## src/rtl/bank_request_scheduler.sv

```systemverilog
// Per-bank request scheduler for a banked triple-ported memory.
// Captures requests from three ports that target this bank, issues them in
// order to a 1RW1R SRAM (at most one on RW plus one read on R per cycle),
// holds off upstream with freeze_inputs while a backlog remains, and routes
// SRAM results back to the originating port together with the request tag.
module bank_request_scheduler #(
    parameter int BANK_ID = 0,
    parameter int ROW_W   = 10,
    parameter int DATA_W  = 16,
    parameter int TAG_W   = 2
) (
    input  logic              clk,
    input  logic              reset_n,
    input  logic [TAG_W-1:0]  port1_req_tag_in,
    input  logic [11:0]       port1_addr,
    input  logic [DATA_W-1:0] port1_data_in,
    input  logic              port1_wen,
    input  logic              port1_valid,
    input  logic [TAG_W-1:0]  port2_req_tag_in,
    input  logic [11:0]       port2_addr,
    input  logic [DATA_W-1:0] port2_data_in,
    input  logic              port2_wen,
    input  logic              port2_valid,
    input  logic [TAG_W-1:0]  port3_req_tag_in,
    input  logic [11:0]       port3_addr,
    input  logic [DATA_W-1:0] port3_data_in,
    input  logic              port3_wen,
    input  logic              port3_valid,
    input  logic [DATA_W-1:0] sram_rw_dout,
    input  logic [DATA_W-1:0] sram_r_dout,
    output logic [ROW_W-1:0]  rws_addr,
    output logic [DATA_W-1:0] rws_data_in,
    output logic              rws_w_en,
    output logic              rws_valid,
    output logic [ROW_W-1:0]  rs_addr,
    output logic              rs_valid,
    output logic [TAG_W-1:0]  port1_req_tag_out,
    output logic [DATA_W-1:0] port1_data_out,
    output logic              port1_valid_out,
    output logic [TAG_W-1:0]  port2_req_tag_out,
    output logic [DATA_W-1:0] port2_data_out,
    output logic              port2_valid_out,
    output logic [TAG_W-1:0]  port3_req_tag_out,
    output logic [DATA_W-1:0] port3_data_out,
    output logic              port3_valid_out,
    output logic              freeze_inputs
);

    localparam logic [1:0] BANK_SEL = BANK_ID[1:0];

    // Queue entry: originating port (1..3), tag, row, write data, write flag.
    typedef struct packed {
        logic [1:0]        port;
        logic [TAG_W-1:0]  tag;
        logic [ROW_W-1:0]  row;
        logic [DATA_W-1:0] data;
        logic              wen;
    } entry_t;

    // Response metadata for one SRAM port, tracking the access now in flight.
    typedef struct packed {
        logic              vld;
        logic [1:0]        port;
        logic [TAG_W-1:0]  tag;
        logic              is_wr;
    } meta_t;

    entry_t            r_q [3];
    logic [1:0]        r_cnt;
    meta_t             r_rw_meta;
    meta_t             r_r_meta;

    entry_t            w_in [3];
    entry_t            w_q_nxt [3];
    logic [1:0]        w_cnt_nxt;
    logic [2:0]        w_hit;
    logic              w_e0_present;
    logic              w_e1_issue;
    logic [1:0]        w_issue_cnt;
    logic [1:0]        w_remain;
    logic              w_freeze;
    meta_t             w_rw_meta_nxt;
    meta_t             w_r_meta_nxt;
    logic [2:0]        w_vo;
    logic [TAG_W-1:0]  w_tag_o [3];
    logic [DATA_W-1:0] w_dat_o [3];

    assign w_in[0] = {2'd1, port1_req_tag_in, port1_addr[ROW_W-1:0], port1_data_in, port1_wen};
    assign w_in[1] = {2'd2, port2_req_tag_in, port2_addr[ROW_W-1:0], port2_data_in, port2_wen};
    assign w_in[2] = {2'd3, port3_req_tag_in, port3_addr[ROW_W-1:0], port3_data_in, port3_wen};

    // The head always issues; the second entry rides the R port only when it
    // is a read that does not collide with a same-row write at the head, so a
    // read-after-write waits one cycle and observes the new data.
    always_comb begin
        w_e0_present = (r_cnt != 2'd0);
        if ((r_cnt >= 2'd2) && !r_q[1].wen && !(r_q[0].wen && (r_q[0].row == r_q[1].row))) begin
            w_e1_issue = 1'b1;
        end else begin
            w_e1_issue = 1'b0;
        end
        w_issue_cnt = {1'b0, w_e0_present} + {1'b0, w_e1_issue};
        w_remain    = r_cnt - w_issue_cnt;
        w_freeze    = (w_remain != 2'd0);
    end

    // New requests are accepted only when this cycle drains the queue.
    always_comb begin
        w_hit[0] = port1_valid && (port1_addr[11:10] == BANK_SEL) && !w_freeze;
        w_hit[1] = port2_valid && (port2_addr[11:10] == BANK_SEL) && !w_freeze;
        w_hit[2] = port3_valid && (port3_addr[11:10] == BANK_SEL) && !w_freeze;
    end

    // Next queue contents: shift out issued entries, or load hits compacted in port order.
    always_comb begin
        w_q_nxt   = r_q;
        w_cnt_nxt = r_cnt;
        if (w_freeze) begin
            case (w_issue_cnt)
                2'd1: begin
                    w_q_nxt[0] = r_q[1];
                    w_q_nxt[1] = r_q[2];
                end
                2'd2: begin
                    w_q_nxt[0] = r_q[2];
                end
                default: begin
                    w_q_nxt = r_q;
                end
            endcase
            w_cnt_nxt = w_remain;
        end else begin
            w_q_nxt[0] = w_hit[0] ? w_in[0] : (w_hit[1] ? w_in[1] : w_in[2]);
            w_q_nxt[1] = (w_hit[0] && w_hit[1]) ? w_in[1] : w_in[2];
            w_q_nxt[2] = w_in[2];
            w_cnt_nxt  = {1'b0, w_hit[0]} + {1'b0, w_hit[1]} + {1'b0, w_hit[2]};
        end
    end

    // SRAM command outputs, forced to zero when the corresponding port is idle.
    always_comb begin
        if (w_e0_present) begin
            rws_valid   = 1'b1;
            rws_w_en    = r_q[0].wen;
            rws_addr    = r_q[0].row;
            rws_data_in = r_q[0].data;
        end else begin
            rws_valid   = 1'b0;
            rws_w_en    = 1'b0;
            rws_addr    = '0;
            rws_data_in = '0;
        end
        if (w_e1_issue) begin
            rs_valid = 1'b1;
            rs_addr  = r_q[1].row;
        end else begin
            rs_valid = 1'b0;
            rs_addr  = '0;
        end
        freeze_inputs = w_freeze;
    end

    // Metadata that travels alongside each SRAM access to steer its result.
    always_comb begin
        if (w_e0_present) begin
            w_rw_meta_nxt = {1'b1, r_q[0].port, r_q[0].tag, r_q[0].wen};
        end else begin
            w_rw_meta_nxt = '0;
        end
        if (w_e1_issue) begin
            w_r_meta_nxt = {1'b1, r_q[1].port, r_q[1].tag, 1'b0};
        end else begin
            w_r_meta_nxt = '0;
        end
    end

    // Queue and in-flight metadata state; reset drops everything pending.
    always_ff @(posedge clk) begin
        if (!reset_n) begin
            for (int i = 0; i < 3; i++) begin
                r_q[i] <= '0;
            end
            r_cnt     <= 2'd0;
            r_rw_meta <= '0;
            r_r_meta  <= '0;
        end else begin
            r_q       <= w_q_nxt;
            r_cnt     <= w_cnt_nxt;
            r_rw_meta <= w_rw_meta_nxt;
            r_r_meta  <= w_r_meta_nxt;
        end
    end

    // Route SRAM results to the port named by each metadata register; a port
    // never has two accesses in flight, so at most one source matches.
    always_comb begin
        for (int p = 0; p < 3; p++) begin
            if (r_rw_meta.vld && (r_rw_meta.port == 2'(p + 1))) begin
                w_vo[p]    = 1'b1;
                w_tag_o[p] = r_rw_meta.tag;
                w_dat_o[p] = r_rw_meta.is_wr ? '0 : sram_rw_dout;
            end else if (r_r_meta.vld && (r_r_meta.port == 2'(p + 1))) begin
                w_vo[p]    = 1'b1;
                w_tag_o[p] = r_r_meta.tag;
                w_dat_o[p] = sram_r_dout;
            end else begin
                w_vo[p]    = 1'b0;
                w_tag_o[p] = '0;
                w_dat_o[p] = '0;
            end
        end
    end

    assign port1_valid_out   = w_vo[0];
    assign port1_req_tag_out = w_tag_o[0];
    assign port1_data_out    = w_dat_o[0];
    assign port2_valid_out   = w_vo[1];
    assign port2_req_tag_out = w_tag_o[1];
    assign port2_data_out    = w_dat_o[1];
    assign port3_valid_out   = w_vo[2];
    assign port3_req_tag_out = w_tag_o[2];
    assign port3_data_out    = w_dat_o[2];

endmodule

```

## config.mk

```make
export PLATFORM = ihp-sg13g2
export DESIGN_NAME = bank_request_scheduler
export DESIGN_NICKNAME = d
export VERILOG_FILES = /design/src/rtl/bank_request_scheduler.sv
export SDC_FILE = /design/constraint.sdc
export NUM_CORES = 1
export LEC_CHECK = 0
export BUFFER_PORTS_ARGS = -buffer_cell sg13g2_buf_1
export CORE_MARGIN = 17
export CORE_UTILIZATION = 54
export CTS_BUF_LIST = sg13g2_buf_16
export DETAILED_ROUTE_END_ITERATION = 10
export PLACE_DENSITY = 0.9
export SYNTH_ARGS = -nofsm -noshare
export SYNTH_HDL_FRONTEND = slang
export SYNTH_SLANG_ARGS = --single-unit
```

## constraint.sdc

```tcl
create_clock -name clk -period 2 [get_ports clk]
set_input_delay 0.4 -clock clk [delete_from_list [all_inputs] [get_ports clk]]
set_output_delay 0.4 -clock clk [all_outputs]
set_load 0.02 [all_outputs]
```

# [Word-level counts from Yosys, hierarchy flattened]
# Index checks and enable logic that the tools add are counted.
[totals] register_bits=105 in_bits=130 output_inout_bits=97 word_cells=100
[op_classes] add_sub_neg=4 magnitude_cmp=1 eq_ne=11 n_mux=35 n_reduce_logical=26
[ops] operator="$mux W16" count=8
[ops] operator="$mux W93" count=1
[ops] operator="$mux W31" count=2
[ops] operator="$pmux W31 S2" count=1
[ops] operator="$mux W30" count=2
[ops] operator="$mux W10" count=2
[ops] operator="$logic_and A1 B1 Y1" count=16
[ops] operator="$mux W2" count=7
[ops] operator="$mux W6" count=2
[ops] operator="$eq A10 B10 Y1" count=1
[ops] operator="$eq A2 B2 Y1 const B" count=5
[ops] operator="$mux W1" count=10
[ops] operator="$eq A2 B1 Y1 const B" count=3
[ops] operator="$logic_not A2 Y1" count=3
[ops] operator="$add A1 B1 Y2" count=2
[ops] operator="$reduce_and A2 Y1" count=2
[ops] operator="$reduce_bool A2 Y1" count=2
[ops] operator="$logic_not A1 Y1" count=3
[ops] operator="$ne A3 B1 Y1 const B" count=1
[ops] operator="$add A2 B1 Y2" count=1
[ops] operator="$ge A2 B2 Y1 const B" count=1
[ops] operator="$ne A2 B1 Y1 const B" count=1
[ops] operator="$sub A2 B2 Y2" count=1

# [Longest topological paths before layout]
# Gate-level depths: netlist of run 1.
[depth] depth_word=13 ltp_mapped=12 mapped_depth_nobuf=7

# [Worst setup path after synthesis of run 1]
# OpenSTA, ideal clock, no wires.
[synth_path] path_kind="register to output" startpoint="reg r_q[57] in the netlist's numbering" endpoint="out rs_addr[0]" arrival_time_ps=1176 required_time_ps=1600 slack_ps=424 path_stages_with_launch=10 n_path_buf=3 cell_sequence="dfrbpq_1 > xor2_1 > nor4_1 > nand3_1 > buf_4 > nand2_1 > buf_8 > inv_2 > buf_2 > and2_1"
[synth_via] elab_chain_len=6
[synth_rtl] element="start, declared" line_no="68" rtl="entry_t r_q [3];"
[synth_rtl] element="start signal, assigned" line_no="187" rtl="r_q <= w_q_nxt;"
[synth_rtl] element="$eq A10 B10 Y1" line_no="97" rtl="if ((r_cnt >= 2'd2) && !r_q[1].wen && !(r_q[0].wen && (r_q[0].row == r_q[1].row))) begin"
[synth_rtl] element="$logic_and A1 B1 Y1" line_no="97"
[synth_rtl] element="$logic_not A1 Y1" line_no="97"
[synth_rtl] element="$logic_and A1 B1 Y1" line_no="97"
[synth_rtl] element="$mux W1" line_no="97"
[synth_rtl] element="$mux W10" line_no="153" rtl="if (w_e1_issue) begin"
[synth_rtl] element="end, declared" line_no="35" rtl="output logic [ROW_W-1:0] rs_addr,"
# Every way passes these cells.

# [Worst setup path in the final report of run 1]
[layout_path] startpoint="reg r_q[53] in the netlist's numbering" endpoint="out rs_addr[7]"
# The elaborated chain is that of the path after synthesis.

==> results.yml, run 1 <==
logic_synthesis:
  synth_top_cells_by_area: "dfrbpq_1 (40%), nand2_1 (9.9%), o21ai_1 (7.9%)"
  synth_top_area_frac: 0.405
  ys_seq_elements: 105
  postSynthCellCount: 892
  synth_largest_area_cell: "dfrbpq_1"
  yosysWarnings: 1
  synthDistinctLibCells: 33
  syn_area_per_cell_sq_um: 14.2
  yosysSeqAreaShare: 0.405
  synth.cell_area_sq_um: 12700
route:
  drt_iter0_markers: 586
  drtPass1Iterations: 5
  wirelength_um: 33500
  dr_total_vias: 7689
  wl_per_cell_um: 26.4
  wl_metal3_um: 14800
  metal4_length_um: 2170
  vias_per_cell: 6.07
  ant_nets: 0
  wl_metal2_um: 16500
  drc_errors: 0
sta:
  hold-worst-slack_ps: 253
  maxSlewViolCount: 0
  max_freq_mhz: 521
  hold_viol: 0
  slew-limit-headroom: 0.835
  worst_pin_slew_ps: 413
  post-route-period-util: 0.960
  setup_viol: 0
  skew_ps: 6.33
  layout_min_cycle_time_ps: 1920
  drv_fanout: 1
die:
  io_pins: 227
  dieArea_sq_um: 35100
  rows: 40
  start_util: 0.551
  die_h_um: 187
  die_w_um: 187
  tapCellCount: 0
  fp.coreArea_sq_um: 23100
final_layout:
  fillers: 1132
  diodes: 0
  area_growth_pct: 24.8
  final_net_count: 1392
  final_layout_size_suffix_gt1_frac: 0.0292
  design_area_sq_um: 15900
pwr:
  max-vdd-ir-drop_uv: 5530
  power_per_cell_area_nw_per_um2: 337
  leakagePower_nw: 542
cts:
  clock-root-buffer: "buf_16"
  clock_sinks: 105
  cts.path.max_buffers: 2
  clock_latency_ps: 220
  tritoncts: "done"
  htree_levels: 4
  cts_hold_buf: 0
  path_clk_slew_ps: 30
  cts_made_buffers: 17
critical_path:
  cp.arrival_ps: 1520
  criticalPathCategory: "reg -> out"
  crit_fanout: 8
  required_ps: 1600
  reg2reg_depth: 10
  end_kind: "output pin"
  cp-start-kind: "register"
global_routing:
  grt_first_pass_wirelength_um: 51700
  antenna_found_initial: 0
  grt_max_degree: 17
  grt_usage: 0.126
  gr-total-overflow: 0
  grt_pass1_vias: 7469
place:
  placed_area_sq_um: 15000
  dp.final_hpwl_um: 26900
  port_buffers: 226
  gp_congestion: 0.617
outcome:
  status: "complete, but fails checks"
  violations: "max-fanout violations"
job:
  maxCapViolations: 0
min_path:
  holdPathStages: 1
  min_path_type: "reg -> reg"
[worst paths after layout]
kind | from | endpoint | slack (ps)
worst max-delay path | r_q[53]$_SDFFE_PN0P_ | rs_addr[7] | 80
worst min-delay path | r_q[91]$_SDFF_PN0_ | r_rw_meta[3]$_SDFF_PN0_ | 250
worst max register to register | r_q[50]$_SDFFE_PN0P_ | r_q[42]$_SDFFE_PN0P_ | 240
worst min register to register | r_q[91]$_SDFF_PN0_ | r_rw_meta[3]$_SDFF_PN0_ | 250
[cells in the final DEF, fill, tap and decap left out, types with 8 or more instances in the layout]
master	synthesis	final
buf_2	10	10
nor2_1	27	27
buf_1	53	321
a221oi_1	8	8
a22oi_1	49	49
nor2b_1	27	27
inv_1	28	35
o21ai_1	110	110
nand4_1	16	16
mux2_1	54	54
nand2b_1	23	23
nand2_1	174	174
and2_1	27	27
tiehi	1	105
buf_16	0	17
nand3_1	19	19
a21oi_1	64	64
dfrbpq_1	105	105
nor3_1	41	40
[synth_stat cells (all sizes together)]
cell type / n
nand2: 175
o21ai: 110
dfrbpq: 105
buf: 85
a21oi: 64
mux2: 54
a22oi: 49
nor3: 43
inv: 31
and2: 27
nor2: 27
nor2b: 27
nand2b: 23
nand3: 19
nand4: 16
a221oi: 8
xor2: 7
a21o: 6
xnor2: 5
and4: 3
and3: 2
nor4: 2
or2: 2
nand3b: 1
tiehi: 1
[routing by layer]
| metal | GRT usage | part of all wire |
|---|---|---|
| Metal5 | 0 | 0.0016 |
| Metal4 | 0.00466 | 0.065 |
| Metal3 | 0.193 | 0.44 |
| Metal2 | 0.320 | 0.49 |
[registers in the layout, indices dropped and copies added (netlist names)]
name	count
r_q	92
r_cnt	2
r_rw_meta	6
r_r_meta	5
[cells by family (layout without fill, tap and decap cells)]
kind of cell | count (synthesis) | after routing | share of synthesized area
xor+xnor | 12 | 12 | 0.0137
other cells | 1 | 105 | 0.000571
flops | 105 | 105 | 0.405
simple gates | 367 | 367 | 0.240
mux | 54 | 54 | 0.0771
compound gates | 237 | 237 | 0.181
buf+inv | 116 | 387 | 0.0823
[power breakdown]
group | internal [mW] | total (mW) | switching [mW]
logic | 0.199 | 0.471 | 0.272
clock network | 1.24 | 1.85 | 0.618
registers | 2.96 | 3.01 | 0.0506
[layout make-up]
cell class,instances,area [sq um],share of cell area
sequential,105,5140,0.324
timing repair buffer,332,2430,0.154
clock buffer,17,771,0.0486
multi-input combinational,670,6530,0.412
clock inverter,7,38.1,0.00240
inverter,31,178,0.0112
tie,105,762,0.0481
[critical path: stages (launching register included)]
cell and delay [ps]:
dfrbpq_1 220, xor2_1 140, nor4_2 210, nand3_1 160
nand2_1 120, inv_2 110, buf_2 130, and2_1 90
buf_1 130
[timing repair]
action / CTS / global route
pin swaps: 0 / 2
resized for setup: 1 / 4
setup buffers: 0 / 2
setup endpoints to repair: 5 / 10
[metrics by stage]
step | setup slack [ps] | setup TNS [ps] | power, mW | instances | util
after floorplan | 424 | 0 | 3.31 | 996 | -
after global placement | 258 | 0 | 3.47 | 1241 | 0.650
after CTS | 18.2 | 0 | 5.34 | 1265 | 0.686
final | 80.3 | 0 | 5.34 | 1267 | 0.687
after detailed placement | 231 | 0 | 3.49 | 1241 | 0.650
after global routing | -60.4 | -466 | 5.48 | 1267 | 0.687
Note: power is estimated with default switching activity, not from simulation.
==> inputs of run 2 (changes only) <==
--- a/config.mk
+++ b/config.mk
@@ -10,6 +10,7 @@
 export CORE_UTILIZATION = 54
 export CTS_BUF_LIST = sg13g2_buf_16
 export DETAILED_ROUTE_END_ITERATION = 10
+export GPL_TIMING_DRIVEN = 0
 export PLACE_DENSITY = 0.9
 export SYNTH_ARGS = -nofsm -noshare
 export SYNTH_HDL_FRONTEND = slang
==> run 2 against run 1 <==
  * Highest routed layer unchanged
  * Worst setup slack got worse by 92 ps
  * Worst hold slack got worse by 1.4 ps
  * Core utilization increased by 5.9 points
  * Critical path type is now reg -> reg
  * Global-route usage increased by 3.4 points
  * The flow finishes with violations (max-fanout violations, negative setup slack)
==> results.yml, run 2 (synthesis gave the netlist of run 1 again) <==
final_layout:
  final_common_cell: "buf_1"
  design_area_sq_um: 17200
  final_layout_size_suffix_gt1_frac: 0.0840
  final_cell_mix: "buf_1 (339), nand2_1 (173), o21ai_1 (110), tiehi (105), dfrbpq_1 (94)"
  final_net_count: 1471
  diodes: 0
  largest_reg_flops: 92
  area_growth_pct: 35.5
  final_cells: 1346
  reg.largest.list: "r_q: 92 flops, r_rw_meta: 6 flops, r_r_meta: 5 flops"
  top_register: "r_q"
cts:
  clock_latency_ps: 230
  htree_levels: 4
  cts.path.max_buffers: 2
  cts_made_buffers: 17
  clock_sinks: 105
  cts_hold_buf: 0
  clock-root-buffer: "buf_16"
  path_clk_slew_ps: 30
  tritoncts: "done"
route:
  wirelength_um: 44100
  drt_iter0_markers: 1028
  drc_errors: 0
  drtPass1Iterations: 5
  ant_nets: 0
  vias_per_cell: 6.48
  dr_total_vias: 8724
  wl_per_cell_um: 32.8
pwr:
  p_comb_frac: 0.102
  p_sw_mw: 1.02
  total_power_mw: 5.45
  swShare: 0.187
  p_int_mw: 4.43
  power_per_cell_area_nw_per_um2: 317
  leakagePower_nw: 500
  power_frac_clock: 0.345
  max-vdd-ir-drop_uv: 6470
  seqPwrFrac: 0.553
outcome:
  status: "complete, but fails checks"
  violations: "max-fanout violations, negative setup slack"
critical_path:
  r2r_setup_slack_ps: -10
  worstReg2RegStart: "r_q[81]$_SDFF_PN0_"
  cpPeakStageDelay_ps: 230
  crit_cells: 12
  setup.worst_path.start: "r_q[81]$_SDFF_PN0_"
  end_kind: "register"
  rr_endpoint: "r_q[62]$_SDFF_PN0_"
  critPathTopFamily: "buffers and inverters"
  criticalPathCategory: "reg -> reg"
  crit_fanout: 8
  cp-endpoint: "r_q[62]$_SDFF_PN0_"
  slowest_stage: "buf_1"
  crit_chain: "xor2_1 -> buf_1 -> nor4_2 -> nand3_1 -> buf_4 -> buf_16 -> and2_2 -> buf_1 -> buf_2 -> buf_1 -> a22oi_1 -> a21oi_1"
  required_ps: 2090
  critPathMostFrequentCell: "buf_1"
  cp-start-kind: "register"
  critPathBufInv: 6
  reg2reg_depth: 12
  cp.arrival_ps: 2100
job:
  maxCapViolations: 0
sta:
  maxSlewViolCount: 0
  setup_tns_ps: -22.0
  worst_pin_slew_ps: 375
  finalWorstSetupSlack_ps: -11.2
  post-route-period-util: 1.01
  max_freq_mhz: 497
  drv_fanout: 1
  rsz0062_at_grt: "true"
  hold_viol: 0
  layout_min_cycle_time_ps: 2010
  setup_viol: 3
  slew-limit-headroom: 0.850
  skew_ps: 14.3
place:
  gp_congestion: 0.623
  placed_area_sq_um: 15600
  dp.final_hpwl_um: 33000
  port_buffers: 225
  placed_cells_incl_taps: 1293
die:
  die_h_um: 187
  die_w_um: 187
  io_pins: 227
  tapCellCount: 0
  fp.coreArea_sq_um: 23100
  start_util: 0.551
  dieArea_sq_um: 35100
  rows: 40
global_routing:
  antenna_found_initial: 0
  gr-total-overflow: 0
  grt_pass1_vias: 8178
  grt_usage: 0.160
  grt_first_pass_wirelength_um: 62600
  grt_max_degree: 17
min_path:
  min_path_type: "reg -> reg"
-- run 2: changes by cell type in the layout (fill, tap and decap cells not counted), moves of 2 or more --
cell,delta
dfrbpq_2,+11
buf_16,+9
and2_1,-2
buf_4,+20
buf_8,+12
and2_2,+2
dfrbpq_1,-11
buf_1,+18
buf_2,+20
-- run 2: how the worst min path moves through the flow --
stage,from,to,slack [ps],cells past startpoint
floorplan,r_q[89]$_SDFF_PN0_,r_rw_meta[1]$_SDFF_PN0_,240,1
global placement,r_q[92]$_SDFF_PN0_,r_rw_meta[4]$_SDFF_PN0_,250,1
detailed placement,r_q[92]$_SDFF_PN0_,r_rw_meta[4]$_SDFF_PN0_,250,1
CTS,r_q[92]$_SDFF_PN0_,r_rw_meta[4]$_SDFF_PN0_,260,1
global route,r_q[92]$_SDFF_PN0_,r_rw_meta[4]$_SDFF_PN0_,260,1
finish,r_q[92]$_SDFF_PN0_,r_rw_meta[4]$_SDFF_PN0_,250,1
-- run 2: timing repair --
action / 4_1_cts / 5_1_grt
pin swaps: 12 / 6
endpoints found under the setup margin: 114 / 115
resized for setup: 70 / 38
setup buffers: 17 / 16
-- run 2: layout make-up --
cell class	count	area (sq um)
multi-input combinational	670	6540
fill	997	5860
sequential	105	5160
timing repair buffer	330	2880
buffer	81	851
clock buffer	17	771
tie	105	762
inverter	31	212
clock inverter	7	38.1
-- run 2: worst reg2reg max path, stage delays in order, from the launching register on --
cell and delay, ps:
dfrbpq_1 180, xor2_1 140, buf_1 120, nor4_2 200
nand3_1 140, buf_4 120, buf_16 70, and2_2 120
buf_1 90, buf_2 110, buf_1 230, a22oi_1 210
a21oi_1 130
-- run 2: per-stage QoR --
step | worst slack (ps) | util | hold slack (ps)
6_report | -11.2 | 0.746 | 252
5_1_grt | -78.7 | 0.746 | 261
4_1_cts | 3.37 | 0.730 | 255
3_5_place_dp | -705 | 0.677 | 247
3_3_place_gp | 88.3 | 0.654 | 246
2_1_floorplan | 424 | - | 244
-- run 2: per-layer routing --
metal / global-route usage / routed length [um]
Metal5: 0.00196 / 314
Metal4: 0.0361 / 6370
Metal3: 0.239 / 18600
Metal2: 0.384 / 18800
-- run 2: power by group through the flow --
| stage | Clock [mW] | Combinational, mW | Sequential (mW) |
|---|---|---|---|
| 4_1_cts | 1.88 | 0.515 | 3.01 |
| 3_5_place_dp | 0 | 0.491 | 3.03 |
| 3_3_place_gp | 0 | 0.453 | 3.02 |
| 2_1_floorplan | 0 | 0.291 | 3.01 |
| 6_report | 1.88 | 0.554 | 3.01 |
| 5_1_grt | 1.96 | 0.594 | 3.02 |
==> inputs of run 3 (changes only) <==
--- a/config.mk
+++ b/config.mk
@@ -7,11 +7,11 @@
 export LEC_CHECK = 0
 export BUFFER_PORTS_ARGS = -buffer_cell sg13g2_buf_1
 export CORE_MARGIN = 17
-export CORE_UTILIZATION = 54
-export CTS_BUF_LIST = sg13g2_buf_16
+export CORE_UTILIZATION = 55
+export CTS_BUF_LIST = sg13g2_buf_8
 export DETAILED_ROUTE_END_ITERATION = 10
 export GPL_TIMING_DRIVEN = 0
-export PLACE_DENSITY = 0.9
+export PLACE_DENSITY = 0.91
 export SYNTH_ARGS = -nofsm -noshare
 export SYNTH_HDL_FRONTEND = slang
 export SYNTH_SLANG_ARGS = --single-unit
==> run 3 against run 2 <==
  * The flow still finishes with violations (max-fanout violations, negative setup slack)
  * Register-to-register slack improved by 60 ps
  * Clock power decreased by 38%
  * Power decreased by 13%
  * Combinational power decreased by 2%
  * Count of clock-buffer cells in the layout unchanged
  * First-iteration DRC count decreased by 0.49%
  * Worst hold slack improved by 3.6 ps
  * Die area decreased by 1.5%
  * Routed wire length decreased by 2.3%
  * Sequential power about the same
==> results.yml, run 3 (synthesis gave the netlist of run 1 again) <==
outcome:
  violations: "max-fanout violations, negative setup slack"
  status: "complete, but fails checks"
critical_path:
  cp.arrival_ps: 1660
  setup.worst_path.start: "r_q[55]$_SDFFE_PN0P_"
  worstReg2RegStart: "r_q[31]$_SDFFE_PN0P_"
  required_ps: 1600
  criticalPathCategory: "reg -> out"
  crit_fanout: 5
  cp-start-kind: "register"
  end_kind: "output pin"
die:
  rows: 39
  die_h_um: 186
  fp.coreArea_sq_um: 22400
  io_pins: 227
  tapCellCount: 0
  die_w_um: 186
  start_util: 0.568
  dieArea_sq_um: 34600
global_routing:
  gr-total-overflow: 0
  grt_max_degree: 17
  grt_first_pass_wirelength_um: 61400
  grt_pass1_vias: 8024
  antenna_found_initial: 0
  grt_usage: 0.161
sta:
  rsz0062_at_grt: "true"
  drv_fanout: 1
  maxSlewViolCount: 0
  layout_min_cycle_time_ps: 2060
  hold_viol: 0
  worst_pin_slew_ps: 382
  setup_viol: 6
  finalWorstSetupSlack_ps: -59.8
  hold-worst-slack_ps: 255
  max_freq_mhz: 485
  post-route-period-util: 1.03
  slew-limit-headroom: 0.848
  skew_ps: 10.8
cts:
  clock-root-buffer: "buf_8"
  path_clk_slew_ps: 40
  tritoncts: "done"
  clock_latency_ps: 240
  cts.path.max_buffers: 2
  htree_levels: 4
  cts_made_buffers: 17
  clock_sinks: 105
final_layout:
  regArea_sq_um: 5150
  diodes: 0
  top_register: "r_q"
  final_net_count: 1472
  fillers: 943
  final_layout_size_suffix_gt1_frac: 0.0935
  final_common_cell: "buf_1"
  multiInputGateArea_sq_um: 6540
  reg.largest.list: "r_q: 92 flops, r_rw_meta: 6 flops, r_r_meta: 5 flops"
  largest_reg_flops: 92
  area_growth_pct: 34.0
  final_cell_mix: "buf_1 (322), nand2_1 (173), o21ai_1 (110), tiehi (105), dfrbpq_1 (99)"
route:
  vias_per_cell: 6.42
  ant_nets: 0
  wl_per_cell_um: 32.0
  dr_total_vias: 8650
  drt_iter0_markers: 1023
  wirelength_um: 43100
  drtPass1Iterations: 5
  drc_errors: 0
place:
  dp_slack_ps: -709
  dp.final_hpwl_um: 33400
  gp_congestion: 0.576
  port_buffers: 225
pwr:
  leakagePower_nw: 464
  total_power_mw: 4.72
  max-vdd-ir-drop_uv: 5440
  power_per_cell_area_nw_per_um2: 277
min_path:
  worstHoldStart: "r_q[92]$_SDFF_PN0_"
  min_path_type: "reg -> reg"
job:
  maxCapViolations: 0
-- run 3: cell count changes in the layout (fill, tap and decap cells not counted), moves of 5 or more --
cell,previous run,this run
buf_1,339,322
buf_8,12,33
buf_16,26,11
dfrbpq_1,94,99
buf_4,21,26
buf_2,30,37
dfrbpq_2,11,6
-- run 3: worst paths after layout --
check                            end  slack (ps)  cells after the start
max                    freeze_inputs         -60                     14
min          r_rw_meta[4]$_SDFF_PN0_         260                      1
max reg2reg     r_q[50]$_SDFFE_PN0P_          50                     13
min reg2reg  r_rw_meta[4]$_SDFF_PN0_         260                      1
-- run 3: per-stage QoR --
stage               utilization  setup TNS [ps]  std cells  area (sq um)
finish                    0.762           -76.8       1347         17000
floorplan                     -               0        996         13500
detailed placement        0.698          -21080       1293         15600
CTS                       0.740           -67.1       1328         16500
global route              0.762           -1510       1347         17000
global placement          0.675               0       1221         15100
-- run 3: cell type report --
cell class,instances,area share
Buffer,84,0.0568
Clock buffer,17,0.0235
Clock inverter,7,0.00224
Inverter,31,0.0125
Multi-Input combinational cell,670,0.384
Sequential cell,105,0.303
Tie cell,105,0.0447
Timing Repair Buffer,328,0.174
-- run 3: layer usage --
metal   routed length, um  up-vias  GRT usage  share of wire
Metal5                473        -          0          0.011
Metal4               5910       49     0.0309           0.14
Metal3              18000      757      0.245           0.42
Metal2              18700     3876      0.387           0.43
Metal1                  -     3968          -              -
-- run 3: critical path, stage by stage (launching register included) --
cell,delay (ps)
dfrbpq_2,190
xor2_1,130
nor4_2,200
buf_1,110
nand3_1,80
buf_4,110
buf_16,80
and2_1,90
buf_8,90
inv_8,30
buf_16,60
buf_16,60
buf_16,60
buf_16,70
buf_16,60
-- run 3: where the power goes --
group / internal (mW) / total [mW] / switching, mW
sequential: 2.96 / 3.01 / 0.0462
clock: 0.631 / 1.17 / 0.536
combinational: 0.226 / 0.543 / 0.317
total: 3.82 / 4.72 / 0.899
-- run 3: what timing repair did --
action                                  4_1_cts  5_1_grt
gates resized for setup                      68       59
pin swaps                                     4        4
hold buffers                                  0        0
setup buffers                                12       19
cloned                                        0        0
endpoints found under the setup margin      116      107
